--- config.mk ---
export PLATFORM = asap7
export DESIGN_NAME = kogge_stone_pipe
export DESIGN_NICKNAME = d
export VERILOG_FILES = /design/src/rtl/kogge_stone_pipe.sv
export SDC_FILE = /design/constraint.sdc
export NUM_CORES = 1
export LEC_CHECK = 0
export BUFFER_PORTS_ARGS = -buffer_cell BUFx4_ASAP7_75t_R
export CAP_MARGIN = 5
export CORE_UTILIZATION = 30
export CORNER = TC
export CTS_CLUSTER_DIAMETER = 20
export DETAILED_ROUTE_END_ITERATION = 10
export PLACE_DENSITY = 0.52
export RECOVER_POWER = 25
export SETUP_SLACK_MARGIN = 30.0
export SLEW_MARGIN = 20
export SYNTH_ARGS = -nofsm -noshare
export SYNTH_HDL_FRONTEND = slang
export SYNTH_SLANG_ARGS = --single-unit
--- constraint.sdc ---
# times in ps, capacitances in fF
create_clock -name clk -period 590 [get_ports clk]
set_input_delay 29.5 -clock clk [delete_from_list [all_inputs] [get_ports clk]]
set_output_delay 29.5 -clock clk [all_outputs]
set_load 3 [all_outputs]
--- src/rtl/kogge_stone_pipe.sv ---
// rtl/kogge_stone_pipe.sv - pipelined Kogge-Stone add/subtract with valid/ready flow control
// Pre-process stage, one registered stage per prefix level, then a registered sum stage.
module kogge_stone_pipe #(
    parameter  int WIDTH  = 16,
    localparam int LEVELS = $clog2(WIDTH)
) (
    input  logic             clk,
    input  logic             rst,
    input  logic             in_valid,
    output logic             in_ready,
    input  logic [WIDTH-1:0] a,
    input  logic [WIDTH-1:0] b,
    input  logic             cin,
    input  logic             sub,
    output logic             out_valid,
    input  logic             out_ready,
    output logic [WIDTH-1:0] sum,
    output logic             cout,
    output logic             ovf
);

    // Index 0 is the pre-process stage; index k+1 is the output of prefix level k.
    logic [LEVELS:0][WIDTH-1:0]   g_q;
    logic [LEVELS:0][WIDTH-1:0]   g_d;
    logic [LEVELS-1:0][WIDTH-1:0] p_q;
    logic [LEVELS-1:0][WIDTH-1:0] p_d;
    logic [LEVELS:0][WIDTH-1:0]   po_q;
    logic [LEVELS:0]              v_q;
    logic [LEVELS:0]              c0_q;
    logic [LEVELS:0]              am_q;
    logic [LEVELS:0]              bm_q;

    logic [WIDTH-1:0] b_eff;
    logic             c_in;
    logic [WIDTH-1:0] pre_p;
    logic [WIDTH-1:0] carry;
    logic [WIDTH-1:0] sum_d;
    logic             cout_d;
    logic             ovf_d;

    assign in_ready = !out_valid || out_ready;

    always_comb begin
        b_eff  = sub ? ~b : b;
        c_in   = sub | cin;
        pre_p  = a ^ b_eff;
        g_d    = '0;
        p_d    = '0;
        g_d[0] = a & b_eff;
        // Carry-in folded into bit 0 so the prefix tree needs no separate carry input.
        g_d[0][0] = g_d[0][0] | (pre_p[0] & c_in);
        p_d[0] = pre_p;
        for (int k = 0; k < LEVELS; k++) begin
            for (int i = 0; i < WIDTH; i++) begin
                int span;
                int j;
                span = 1 << k;
                j    = (i >= span) ? i - span : i;
                if (i >= span) begin
                    g_d[k+1][i] = g_q[k][i] | (p_q[k][i] & g_q[k][j]);
                end else begin
                    g_d[k+1][i] = g_q[k][i];
                end
            end
        end
        // Propagate only matters for black cells; groups already reaching bit 0 keep 0.
        for (int k = 0; k < LEVELS - 1; k++) begin
            for (int i = 0; i < WIDTH; i++) begin
                int span;
                int j;
                span = 1 << k;
                j    = (i >= span) ? i - span : i;
                if (i >= 2 * span) begin
                    p_d[k+1][i] = p_q[k][i] & p_q[k][j];
                end else begin
                    p_d[k+1][i] = 1'b0;
                end
            end
        end
    end

    always_comb begin
        carry  = {g_q[LEVELS][WIDTH-2:0], c0_q[LEVELS]};
        sum_d  = po_q[LEVELS] ^ carry;
        cout_d = g_q[LEVELS][WIDTH-1];
        ovf_d  = (am_q[LEVELS] == bm_q[LEVELS]) && (sum_d[WIDTH-1] != am_q[LEVELS]);
    end

    // A single enable for every stage: a stall freezes the whole pipe, bubbles included.
    always_ff @(posedge clk or posedge rst) begin
        if (rst) begin
            g_q       <= '0;
            p_q       <= '0;
            po_q      <= '0;
            v_q       <= '0;
            c0_q      <= '0;
            am_q      <= '0;
            bm_q      <= '0;
            out_valid <= 1'b0;
            sum       <= '0;
            cout      <= 1'b0;
            ovf       <= 1'b0;
        end else if (in_ready) begin
            g_q       <= g_d;
            p_q       <= p_d;
            po_q      <= {po_q[LEVELS-1:0], pre_p};
            v_q       <= {v_q[LEVELS-1:0], in_valid};
            c0_q      <= {c0_q[LEVELS-1:0], c_in};
            am_q      <= {am_q[LEVELS-1:0], a[WIDTH-1]};
            bm_q      <= {bm_q[LEVELS-1:0], b_eff[WIDTH-1]};
            out_valid <= v_q[LEVELS];
            sum       <= sum_d;
            cout      <= cout_d;
            ovf       <= ovf_d;
        end
    end

endmodule
Yosys cells after proc, flatten, opt, wreduce, memory -nomap -nowiden
Index checks and enable logic that the tools add are counted.

Bits of input ports: 38. Register bits: 233. Logic and storage cells: 166.

Reduce and logical (&&, ||, !) cells: 3. Muxes and demuxes: 1. Bitwise operators: 139. Equal/unequal tests: 2.

Operators by type and width (count): bitwise AND 1 bit (84); OR 1 bit (51); XOR 16 bit (2); bitwise AND 16 bit (1); 2-to-1 mux 16 bit (1); inverter 16 bit (1); equality test 1 bit (1); logical AND 1 bit (1); logical NOT 1 bit (1); logical OR 1 bit (1); != test 1 bit (1).

Longest topological paths before layout
Gate-level depths: netlist of run 1.

Depth after elaboration: 5. Depth in mapped cells: 6.

Worst setup path after synthesis of run 1
No wires, ideal clock.

Path type: reg2reg. From: register out_valid. To: register p_q[36] (netlist bit). Period minus slack after synthesis: 221.2 ps. Path buffers: 2. Slack: 368.8 ps. Stages on the path, launching flop included: 6. Data arrival time: 193.4 ps. Cells stage by stage: DFFASRHQNx1 -> NOR2x2 -> BUFx2 -> BUFx2 -> OR3x1 -> OAI21x1.

Longest elaborated chain between the ends: 2.

RTL lines: from (decl) (RTL line 15) `output logic out_valid,`; from (signal assigned) (RTL line 111) `out_valid <= v_q[LEVELS];`; logical NOT 1 bit (RTL line 41) `assign in_ready = !out_valid || out_ready;`; logical OR 1 bit (RTL line 41); to (signal assigned) (RTL line 105) `p_q <= p_d;`; to (decl) (RTL line 25) `logic [LEVELS-1:0][WIDTH-1:0] p_q;`.

Every way passes these cells. A chain may end at the register's enable or synchronous reset.

==> results.tsv, run 1 <==
stage	metric	value	unit
detailed_routing	vias	8587	
detailed_routing	drt_iter0_drc	269	
critical_path	slowest_delay	156	ps
floorplan	ios	58	
yosys	synth-seq-area-share	58.6	%
pwr	p_sw_share	32.7	%
yosys	syn_area	151	sq um
run	maxCapViolations	0	
clock_network	insertion_delay	84	ps
detailed_routing	dr.pass1.iters	3	
yosys	synthTopCellsByArea	DFFASRHQNx1, AOI21x1, AND2x2	
final_layout	syn2layout_area_growth	19.3	%
yosys	syn-instance-count	829	
timing	fin_crit	384	ps
critical_path	slowest_stage	BUFx2	
placement	dp_hpwl	1.74	mm
global_route	grt_first_pass_wirelength	4.33	mm
clock_network	clockRootBuffer	BUFx8	
floorplan	core_area	495	sq um
final_layout	diodes	0	
timing	fin_worst_skew	7.73	ps
detailed_routing	dr_wl_m3	1.27	mm
critical_path	crit_family	buffers and inverters	
clock_network	clock_sinks	233	
yosys	ys_types	30	
pwr	vdd_ir_drop_max	2670	uV
critical_path	cp.arrival	483	ps
timing	slew_viol_final	0	
global_route	grt_max_degree	205	
global_route	track_usage	5.53	%
final_layout	drive_above_1_share	31.1	%
timing	worst_pin_slew	290	ps
floorplan	fp-row-count	82	
timing	clock.fmax	2600	MHz
global_route	grt_overflow	0	
critical_path	end_kind	asynchronous set/reset pin	
final_layout	filler_cell_count	2261	
clock_network	cts_buffer_depth	3	
pwr	p_leak	114	nW
detailed_routing	wirelength	2.68	mm
critical_path	required	689	ps
hold_path	hp-class	in -> reg	
clock_network	cts_tree	done	
timing	post-route-period-util	65.1	%
pwr	power.density	9980	nW/um^2
pwr	power_frac_comb	30.9	%
detailed_routing	ant_nets	0	
critical_path	cp-start-kind	input pin	
pwr	p_clk_share	20.1	%
pwr	sequentialPowerShare	49.0	%
pwr	p_sw	0.586	mW
timing	setup_violations	0	
critical_path	worstPathCellList	BUFx2 > BUFx2 > BUFx4 > BUFx2 > INVx1 > BUFx2 > BUFx24	
yosys	synth_top_area_share	58.6	%
yosys	synth_top_area_cell	DFFASRHQNx1	
critical_path	crit_top_cell	BUFx2	
detailed_routing	wl_m2	1.22	mm
critical_path	cp_num_buf_inv	7	
clock_network	h-tree-depth	1	
global_route	grt_pass1_vias	7922	
clock_network	cts_resized	0	
yosys	avgSynthCellArea	0.182	sq um
detailed_routing	m4_length	136	um
pwr	internal-power	1.21	mW
detailed_routing	vias_per_cell	6.48	
floorplan	initial_core_util	30.4	%
clock_network	postCtsSetupBuffers	0	
timing	relSlewSlack	9.35	%
timing	rsz0062_at_grt	no	
floorplan	dieArea	596	sq um
floorplan	fp.dieH	24.4	um
yosys	synth-seq-cells	233	
clock_network	cts_buffers	15	
timing	hold_viol	0	
clock_network	cts.clk_slew.worst_paths	16	ps
detailed_routing	drc	0	
floorplan	dieWidth	24.4	um
critical_path	cp_max_fo	84	
detailed_routing	wl_per_cell	2.02	um
placement	gp_congestion	0.521	
timing	finalSetupTns	0	ps
run_status	status	completed	
pwr	finalPower	1.79	mW
placement	portBuffers	57	
yosys	yosys_warnings	1	
critical_path	critPathKind	in -> async	
final_layout	nets	1192	
[cells in the mapped netlist]
master	instances
OR2x2	1
OAI21x1	34
XNOR2x1	6
INVx1	24
BUFx3	21
TIEHIx1	1
AO21x1	35
OR4x1	1
INVx2	1
AOI22x1	1
AND3x1	2
AO221x1	1
NOR3x1	1
OA21x2	5
OR3x1	34
XOR2x2	16
NOR2x1	17
AOI21x1	143
BUFx6f	3
OA211x2	50
NAND2x1	20
OAI22x1	14
NOR2x2	1
BUFx4f	3
XNOR2x2	24
AOI211x1	1
DFFASRHQNx1	233
AND2x2	109
XOR2x1	1
BUFx2	26
[power groups by stage]
| stage | clock network [mW] | registers (mW) | logic [mW] |
|---|---|---|---|
| final | 0.360 | 0.879 | 0.554 |
| after global routing | 0.379 | 0.896 | 0.588 |
| after global placement | 0 | 0.893 | 0.536 |
| after floorplan | 0 | 0.857 | 0.471 |
| after detailed placement | 0 | 0.894 | 0.539 |
| after CTS | 0.367 | 0.883 | 0.550 |
[stage by stage]
stage	setup WS, ps	std cells	cell area [sq um]	hold WS, ps	util [%]
global placement	253	1239	168	55.7	34.0
detailed placement	249	1239	168	54.4	34.0
finish	206	1326	180	2.99	36.3
CTS	201	1318	178	0.0828	35.9
global route	172	1326	180	0.00852	36.3
floorplan	248	1061	161	36.4	-
[layer usage]
| layer | vias up | part of all wire (%) | GRT usage [%] |
|---|---|---|---|
| M7 | - | 0 | 0 |
| M6 | 0 | 0 | 0 |
| M5 | 0 | 1.9 | 0.939 |
| M4 | 38 | 5.1 | 1.09 |
| M3 | 238 | 47 | 10.5 |
| M2 | 5099 | 46 | 14.6 |
| M1 | 3212 | - | - |
[registers in the layout, indices dropped and copies added, names as in the netlist]
register   flops
carry         15
c0_q           5
am_q           5
po_q          80
bm_q           5
g_q           49
cout_d         1
sum           16
out_valid      1
g_d           15
cout           1
ovf            1
p_q           34
v_q            5
[area by class of cell]
type	instances	area (sq um)	share of cell area, %
Tie cell	233	10.2	5.67
Clock buffer	23	5.63	3.13
Inverter	25	1.20	0.665
Multi-Input combinational cell	517	56.6	31.5
Clock inverter	2	0.160	0.0892
Sequential cell	233	88.3	49.1
Tap cell	164	4.78	2.66
Timing Repair Buffer	129	12.8	7.14
[final timing paths]
kind                       slack (ps)       end  cells after the start      start
hold / removal                      3    g_q[8]                      4       b[8]
min in group asynchronous          66  po_q[56]                      5        rst
setup / recovery                  206   c0_q[1]                      7        rst
max in group clk                  224    g_q[7]                      7  out_valid
setup reg to reg                  224    g_q[7]                      7  out_valid
hold reg to reg                    49  po_q[73]                      1   po_q[57]
[cell usage in the layout, fill, tap and decap left out, drive strengths merged, types with 2 or more instances in the layout]
master	netlist	layout
BUF	53	152
OR3	34	34
AOI21	143	143
DFFASRHQN	233	233
XOR2	17	17
NAND2	20	20
AND2	109	109
INV	25	27
XNOR2	30	30
TIEHI	1	233
OAI22	14	14
OA211	50	50
AND3	2	2
OAI21	34	34
AO21	35	35
NOR2	18	18
OA21	5	5
[what timing repair did]
item / 4_1_cts / 5_1_grt
hold buffers: 54 / 3
hold endpoints to repair: 120 / 3
setup endpoints to repair: 0 / 0
[tightest hold or removal path, stage by stage]
cell,delay (ps)
BUFx4,19
XNOR2x2,24
OAI22x1,9
BUFx2,18
[logic make-up (layout without fill, tap and decap cells)]
logic type             count (synthesis)  count (layout)  share of synthesized area [%]
AO/OA/AOI/OAI                        284             284                           21.6
flip-flops                           233             233                           58.6
AND/OR/NAND/NOR                      186             186                           10.9
buffers and inverters                 78             179                           3.74
XOR/XNOR                              47              47                           5.07
other                                  1             233                         0.0290
No activity file was read; power rests on OpenSTA's default activity.
==> inputs of run 2 (changes only) <==
Clock period 590 ps to 310 ps, I/O delays scaled along.
==> results.tsv, run 2 (same netlist as run 1, synthesis figures left out) <==
stage	metric	value	unit	change
timing	slew_viol_final	220		was 0
timing	post-route-period-util	89.8	%	
critical_path	r2r_cells	5		was 7
pwr	p_sw	1.14	mW	was 0.586 mW
floorplan	ios	58		unchanged
global_route	grt_overflow	0		unchanged
clock_network	cts_buffer_depth	3		unchanged
timing	fin_worst_skew	9.28	ps	was 7.73 ps
hold_path	hp-class	in -> reg		unchanged
run_status	status	finished, violations left		was completed
critical_path	cp_max_fo	50		was 84
timing	worst_pin_slew	604	ps	was 290 ps
pwr	p_clk_share	19.5	%	was 20.1%
floorplan	core_area	495	sq um	unchanged
clock_network	clock_sinks	233		unchanged
detailed_routing	wl_per_cell	2.02	um	about the same
clock_network	cts.clk_slew.worst_paths	17	ps	was 16 ps
pwr	sequentialPowerShare	48.9	%	was 49.0%
pwr	power.density	18600	nW/um^2	was 9980 nW/um^2
floorplan	initial_core_util	30.4	%	unchanged
pwr	p_sw_share	33.0	%	was 32.7%
placement	post-place-ws	28.3	ps	was 249 ps
timing	finalSetupTns	0	ps	unchanged
critical_path	cp.arrival	338	ps	was 483 ps
clock_network	cts_buffers	15		unchanged
pwr	p_leak	120	nW	was 114 nW
global_route	grt_first_pass_wirelength	4.59	mm	was 4.33 mm
run_status	failed_checks	capacitance limit, slew limit		
global_route	grt_max_degree	121		was 205
timing	rsz0062_at_grt	yes		was no
detailed_routing	dr.pass1.iters	4		was 3
final_layout	largest_reg_flops	80		unchanged
final_layout	final_cell_mix	DFFASRHQNx1, TIEHIx1, AOI21x1		unchanged
timing	relSlewSlack	-88.9	%	was 9.35%
floorplan	fp.dieH	24.4	um	unchanged
global_route	track_usage	5.88	%	was 5.53%
pwr	internal-power	2.31	mW	was 1.21 mW
final_layout	diodes	0		unchanged
detailed_routing	wirelength	2.81	mm	was 2.68 mm
detailed_routing	ant_nets	0		unchanged
critical_path	critPathKind	reg -> reg		was in -> async
critical_path	required	369	ps	was 689 ps
timing	setup_slack	31.7	ps	was 206 ps
detailed_routing	drt_iter0_drc	303		was 269
critical_path	r2r-start	out_valid		unchanged
final_layout	drive_above_1_share	35.0	%	was 31.1%
clock_network	insertion_delay	86	ps	was 84 ps
clock_network	h-tree-depth	1		unchanged
detailed_routing	drc	0		unchanged
pwr	vdd_ir_drop_max	5320	uV	was 2670 uV
clock_network	clockRootBuffer	BUFx8		unchanged
detailed_routing	vias	8861		was 8587
timing	setup_violations	0		unchanged
timing	fin_crit	278	ps	
timing	hold_viol	0		unchanged
placement	dp_hpwl	1.87	mm	was 1.74 mm
final_layout	top_regs	po_q: 80 flops, g_q: 49 flops, p_q: 34 flops		unchanged
placement	gp_congestion	0.537		was 0.521
final_layout	syn2layout_area_growth	22.9	%	was 19.3%
critical_path	cp-endpoint	p_q[42]		was c0_q[1]
critical_path	end_kind	register		was asynchronous set/reset pin
floorplan	fp-row-count	82		unchanged
floorplan	dieWidth	24.4	um	unchanged
pwr	power_frac_comb	31.6	%	was 30.9%
detailed_routing	vias_per_cell	6.35		was 6.48
critical_path	slowest_stage	DFFASRHQNx1		was BUFx2
placement	placed_cell_area	171	sq um	was 168 sq um
final_layout	fin_area	185	sq um	was 180 sq um
placement	portBuffers	57		unchanged
critical_path	slowest_delay	67	ps	was 156 ps
critical_path	crit_start	out_valid		was rst
clock_network	cts_tree	done		unchanged
final_layout	filler_cell_count	2305		was 2261
timing	clock.fmax	3590	MHz	
final_layout	nets	1262		was 1192
critical_path	worstPathCellList	NOR2x2 > BUFx6f > BUFx10 > OR3x1 > OAI21x1		was BUFx2 > BUFx2 > BUFx4 > BUFx2 > INVx1 > BUFx2 > BUFx24
floorplan	dieArea	596	sq um	unchanged
final_layout	largest_register	po_q		unchanged
critical_path	r2r_slack	32	ps	was 224 ps
critical_path	r2r-end	p_q[42]		was g_q[7]
critical_path	cp-start-kind	register		was input pin
run	maxCapViolations	1		was 0
global_route	grt_pass1_vias	8287		was 7922
## run 2: stage by stage
stage | util [%] | std cells | power (mW) | hold slack [ps]
CTS | 37.2 | 1391 | 3.47 | 0.0421
floorplan | - | 1061 | 2.53 | 22.4
global route | 37.4 | 1396 | 3.59 | 0.325
finish | 37.4 | 1396 | 3.45 | 3.87
detailed placement | 34.5 | 1257 | 2.76 | 31.8
global placement | 34.5 | 1257 | 2.75 | 32.1
## run 2: how the worst min path moves through the flow
stage	slack (ps)	to	depth (start not counted)	from
after floorplan	22	po_q[15]	2	a[15]
after global placement	32	po_q[56]	2	rst
after detailed placement	32	po_q[56]	2	rst
after CTS	0.04	g_d[16]	5	b[0]
after global routing	0.3	g_d[16]	5	b[0]
final	4	g_d[16]	5	b[0]
## run 2: area by class of cell
type | instances | area (sq um) | area share [%]
sequential | 233 | 88.3 | 47.7
timing repair inverter | 1 | 0.0875 | 0.0473
inverter | 25 | 1.20 | 0.646
multi-input combinational | 517 | 57.0 | 30.8
clock inverter | 3 | 0.306 | 0.165
clock buffer | 22 | 5.35 | 2.89
timing repair buffer | 198 | 17.8 | 9.64
tie | 233 | 10.2 | 5.51
tap | 164 | 4.78 | 2.58
## run 2: metal layers
layer / vias to the layer above / routed length [um] / track usage [%]
M7: - / 0 / 0
M6: 0 / 0 / 0
M4: 43 / 111 / 1.06
M2: 5266 / 1290 / 15.4
M3: 198 / 1360 / 11.4
M1: 3354 / - / -
M5: 0 / 56 / 0.939
## run 2: power groups by stage
| stage | Clock, mW | Sequential [mW] | Combinational [mW] |
|---|---|---|---|
| global route | 0.711 | 1.72 | 1.16 |
| detailed placement | 0 | 1.71 | 1.05 |
| floorplan | 0 | 1.63 | 0.897 |
| global placement | 0 | 1.71 | 1.04 |
| CTS | 0.687 | 1.69 | 1.09 |
| finish | 0.674 | 1.69 | 1.09 |
## run 2: what timing repair did
item,4_1_cts,5_1_grt
hold buffers,104,1
pin swaps,1,3
setup buffers,4,4
cloned,1,0
hold endpoints to repair,74,1
endpoints found under the setup margin,11,37
gates resized for setup,1,15
## run 2: worst max-delay path, delay by kind of cell (launching register included)
family | cells | cell delay, ps
simple gates | 2 | 82
buf+inv | 2 | 56
flops | 1 | 67
compound gates | 1 | 10
==> inputs of run 3 (changes only) <==
Settings changed: ABC_AREA set to 1.
==> results.tsv, run 3 <==
stage	metric	value	unit	change
yosys	yosys_warnings	1		unchanged
pwr	p_leak	115	nW	was 120 nW
critical_path	end_kind	output pin		was register
floorplan	ios	58		unchanged
detailed_routing	ant_nets	0		unchanged
clock_network	insertion_delay	83	ps	was 86 ps
floorplan	dieArea	612	sq um	was 596 sq um
placement	gp_congestion	0.528		was 0.537
critical_path	critPathKind	reg -> out		was reg -> reg
pwr	vdd_ir_drop_max	5930	uV	was 5320 uV
critical_path	required	295	ps	was 369 ps
yosys	avgSynthCellArea	0.163	sq um	was 0.182 sq um
final_layout	top_regs	po_q: 80 flops, g_q: 49 flops, p_q: 34 flops		unchanged
critical_path	cp.arrival	260	ps	was 338 ps
global_route	grt_first_pass_wirelength	4.61	mm	was 4.59 mm
final_layout	drive_above_1_share	21.7	%	was 35.0%
detailed_routing	drt_iter0_drc	277		was 303
detailed_routing	vias	9263		was 8861
run	maxCapViolations	0		was 1
yosys	synth-seq-cells	233		unchanged
yosys	ys_top_cells_by_count	DFFASRHQNx1, AO21x1, OAI21x1		was DFFASRHQNx1, AOI21x1, AND2x2
placement	dp_hpwl	1.92	mm	was 1.87 mm
critical_path	r2r-start	out_valid		unchanged
hold_path	hp-class	in -> reg		unchanged
floorplan	initial_core_util	30.5	%	was 30.4%
final_layout	multi_input_area	57.0	sq um	about the same
timing	rsz0062_at_grt	yes		unchanged
final_layout	final_core_util	36.7	%	was 37.4%
run_status	status	finished, violations left		unchanged
floorplan	dieWidth	24.7	um	was 24.4 um
yosys	syn_area	155	sq um	was 151 sq um
timing	finalSetupTns	0	ps	unchanged
critical_path	crit_start	out_valid		unchanged
clock_network	clockRootBuffer	BUFx8		unchanged
global_route	grt_overflow	0		unchanged
detailed_routing	dr_wl_m3	1.38	mm	was 1.36 mm
timing	fin_crit	275	ps	was 278 ps
timing	setup_violations	0		unchanged
floorplan	fp-row-count	83		was 82
final_layout	nets	1364		was 1262
timing	post-route-period-util	88.7	%	was 89.8%
yosys	synthArstFlopShare	100	%	unchanged
clock_network	cts_tree	done		unchanged
critical_path	cp_max_fo	13		was 50
final_layout	largest_reg_flops	80		unchanged
detailed_routing	drc	0		unchanged
timing	slew_viol_final	74		was 220
detailed_routing	wl_m2	1.30	mm	was 1.29 mm
clock_network	h-tree-depth	1		unchanged
detailed_routing	vias_per_cell	6.18		was 6.35
yosys	synth_most_common_cell	DFFASRHQNx1		unchanged
yosys	synthTopCellsByArea	DFFASRHQNx1, AO21x1, OAI21x1		was DFFASRHQNx1, AOI21x1, AND2x2
hold_path	hold_depth	4		was 5
hold_path	holdCritStartpoint	b[15]		was b[0]
final_layout	syn2layout_area_growth	20.2	%	was 22.9%
pwr	finalPower	3.88	mW	was 3.45 mW
timing	worst_pin_slew	359	ps	was 604 ps
final_layout	largest_register	po_q		unchanged
detailed_routing	wl_per_cell	1.90	um	was 2.02 um
floorplan	fp.dieH	24.7	um	was 24.4 um
placement	post-place-ws	49.4	ps	was 28.3 ps
yosys	syn-instance-count	954		was 829
critical_path	slowest_delay	70	ps	was 67 ps
clock_network	cts.clk_slew.worst_paths	17	ps	about the same
pwr	power.density	20800	nW/um^2	was 18600 nW/um^2
final_layout	filler_cell_count	2404		was 2305
critical_path	r2r_cells	5		unchanged
yosys	synth-seq-area-share	57.0	%	was 58.6%
global_route	grt_max_degree	74		was 121
clock_network	cts_buffers	15		unchanged
yosys	synth_top_area_cell	DFFASRHQNx1		unchanged
critical_path	cp-start-kind	register		unchanged
global_route	track_usage	5.71	%	was 5.88%
detailed_routing	dr.pass1.iters	3		was 4
global_route	grt_pass1_vias	8823		was 8287
placement	portBuffers	57		unchanged
run_status	failed_checks	slew limit		was capacitance limit, slew limit
final_layout	final_cell_mix	DFFASRHQNx1, TIEHIx1, AO21x1		was DFFASRHQNx1, TIEHIx1, AOI21x1
final_layout	register_area	88.3	sq um	unchanged
timing	clock.fmax	3640	MHz	was 3590 MHz
timing	relSlewSlack	-12.2	%	was -88.9%
timing	fin_worst_skew	8.37	ps	was 9.28 ps
clock_network	clock_sinks	233		unchanged
detailed_routing	m4_length	127	um	was 111 um
final_layout	diodes	0		unchanged
critical_path	worstPathCellList	NOR2x2 > INVx11 > BUFx12f > BUFx4		was NOR2x2 > BUFx6f > BUFx10 > OR3x1 > OAI21x1
detailed_routing	topRoutingLayerUsed	M5		unchanged
critical_path	slowest_stage	DFFASRHQNx1		unchanged
placement	dp.cells	1380		was 1257
final_layout	stdcell_count	1499		was 1396
yosys	synth_top_area_share	57.0	%	was 58.6%
yosys	synth_flop_cell	DFFASRHQNx1		unchanged
floorplan	core_area	508	sq um	was 495 sq um
timing	setup_slack	34.9	ps	was 31.7 ps
detailed_routing	wirelength	2.85	mm	was 2.81 mm
yosys	ys_types	22		was 30
timing	hold_viol	0		unchanged
clock_network	cts_buffer_depth	3		unchanged
==> run 3: cell types whose count changed after synthesis, moves of 50 or more <==
cell / before / now
INVx1: 24 / 95
AOI21x1: 143 / 3
AND2x2: 109 / 53
OA211x2: 50 / 0
NOR2x1: 17 / 109
OAI21x1: 34 / 128
AO21x1: 35 / 178
==> run 3: critical path, delay by kind of cell, from the launching register on <==
kind                   cells  cell delay, ps
AND/OR/NAND/NOR            1              31
flip-flops                 1              70
buffers and inverters      3              73
==> run 3: metrics by stage <==
step	area [sq um]	hold slack, ps
after floorplan	165	22.1
after global placement	174	48.9
after detailed placement	174	49.1
after CTS	186	1.55
after global routing	186	0.652
final	186	2.94
==> run 3: layer usage <==
layer	vias up	GRT usage [%]
M3	235	11.4
M7	-	0
M5	0	0.842
M2	5400	14.6
M4	41	1.09
M1	3587	-
M6	0	0
==> run 3: final timing paths <==
path / to / slack, ps
max: in_ready / 35
min: bm_q[0] / 3
max reg2reg: p_q[60] / 36
min reg2reg: c0_q[1] / 56
max in group asynchronous: g_q[24] / 49
min in group asynchronous: carry[7] / 74
==> run 3: final cells by class <==
| class | instances | share of cell area [%] |
|---|---|---|
| Inverter | 97 | 2.38 |
| Multi-Input combinational cell | 571 | 30.6 |
| Timing Repair inverter | 2 | 0.0939 |
| Timing Repair Buffer | 173 | 8.53 |
| Tie cell | 233 | 5.47 |
| Clock inverter | 4 | 0.196 |
| Sequential cell | 233 | 47.4 |
| Clock buffer | 20 | 2.78 |
| Tap cell | 166 | 2.60 |
==> run 3: cells by family after synthesis <==
family                    share of synthesized area [%]
and+or+nand+nor                                    12.2
xor gates and xnor gates                           3.31
DFF                                                57.0
other                                            0.0282
buffers and inverters                              6.25
AOI/OAI and AO/OA                                  21.2
==> run 3: repair_timing <==
item / 4_1_cts / 5_1_grt
hold buffers: 82 / 1
setup buffers: 2 / 8
cloned: 1 / 1
gates resized for setup: 4 / 4
hold endpoints to repair: 102 / 1
pin swaps: 1 / 3
endpoints found under the setup margin: 2 / 26
==> run 3: where the power goes <==
part / internal (mW) / switching (mW) / leakage [nW]
combinational: 0.713 / 0.701 / 66.5
sequential: 1.43 / 0.371 / 39.7
clock: 0.354 / 0.312 / 8.38
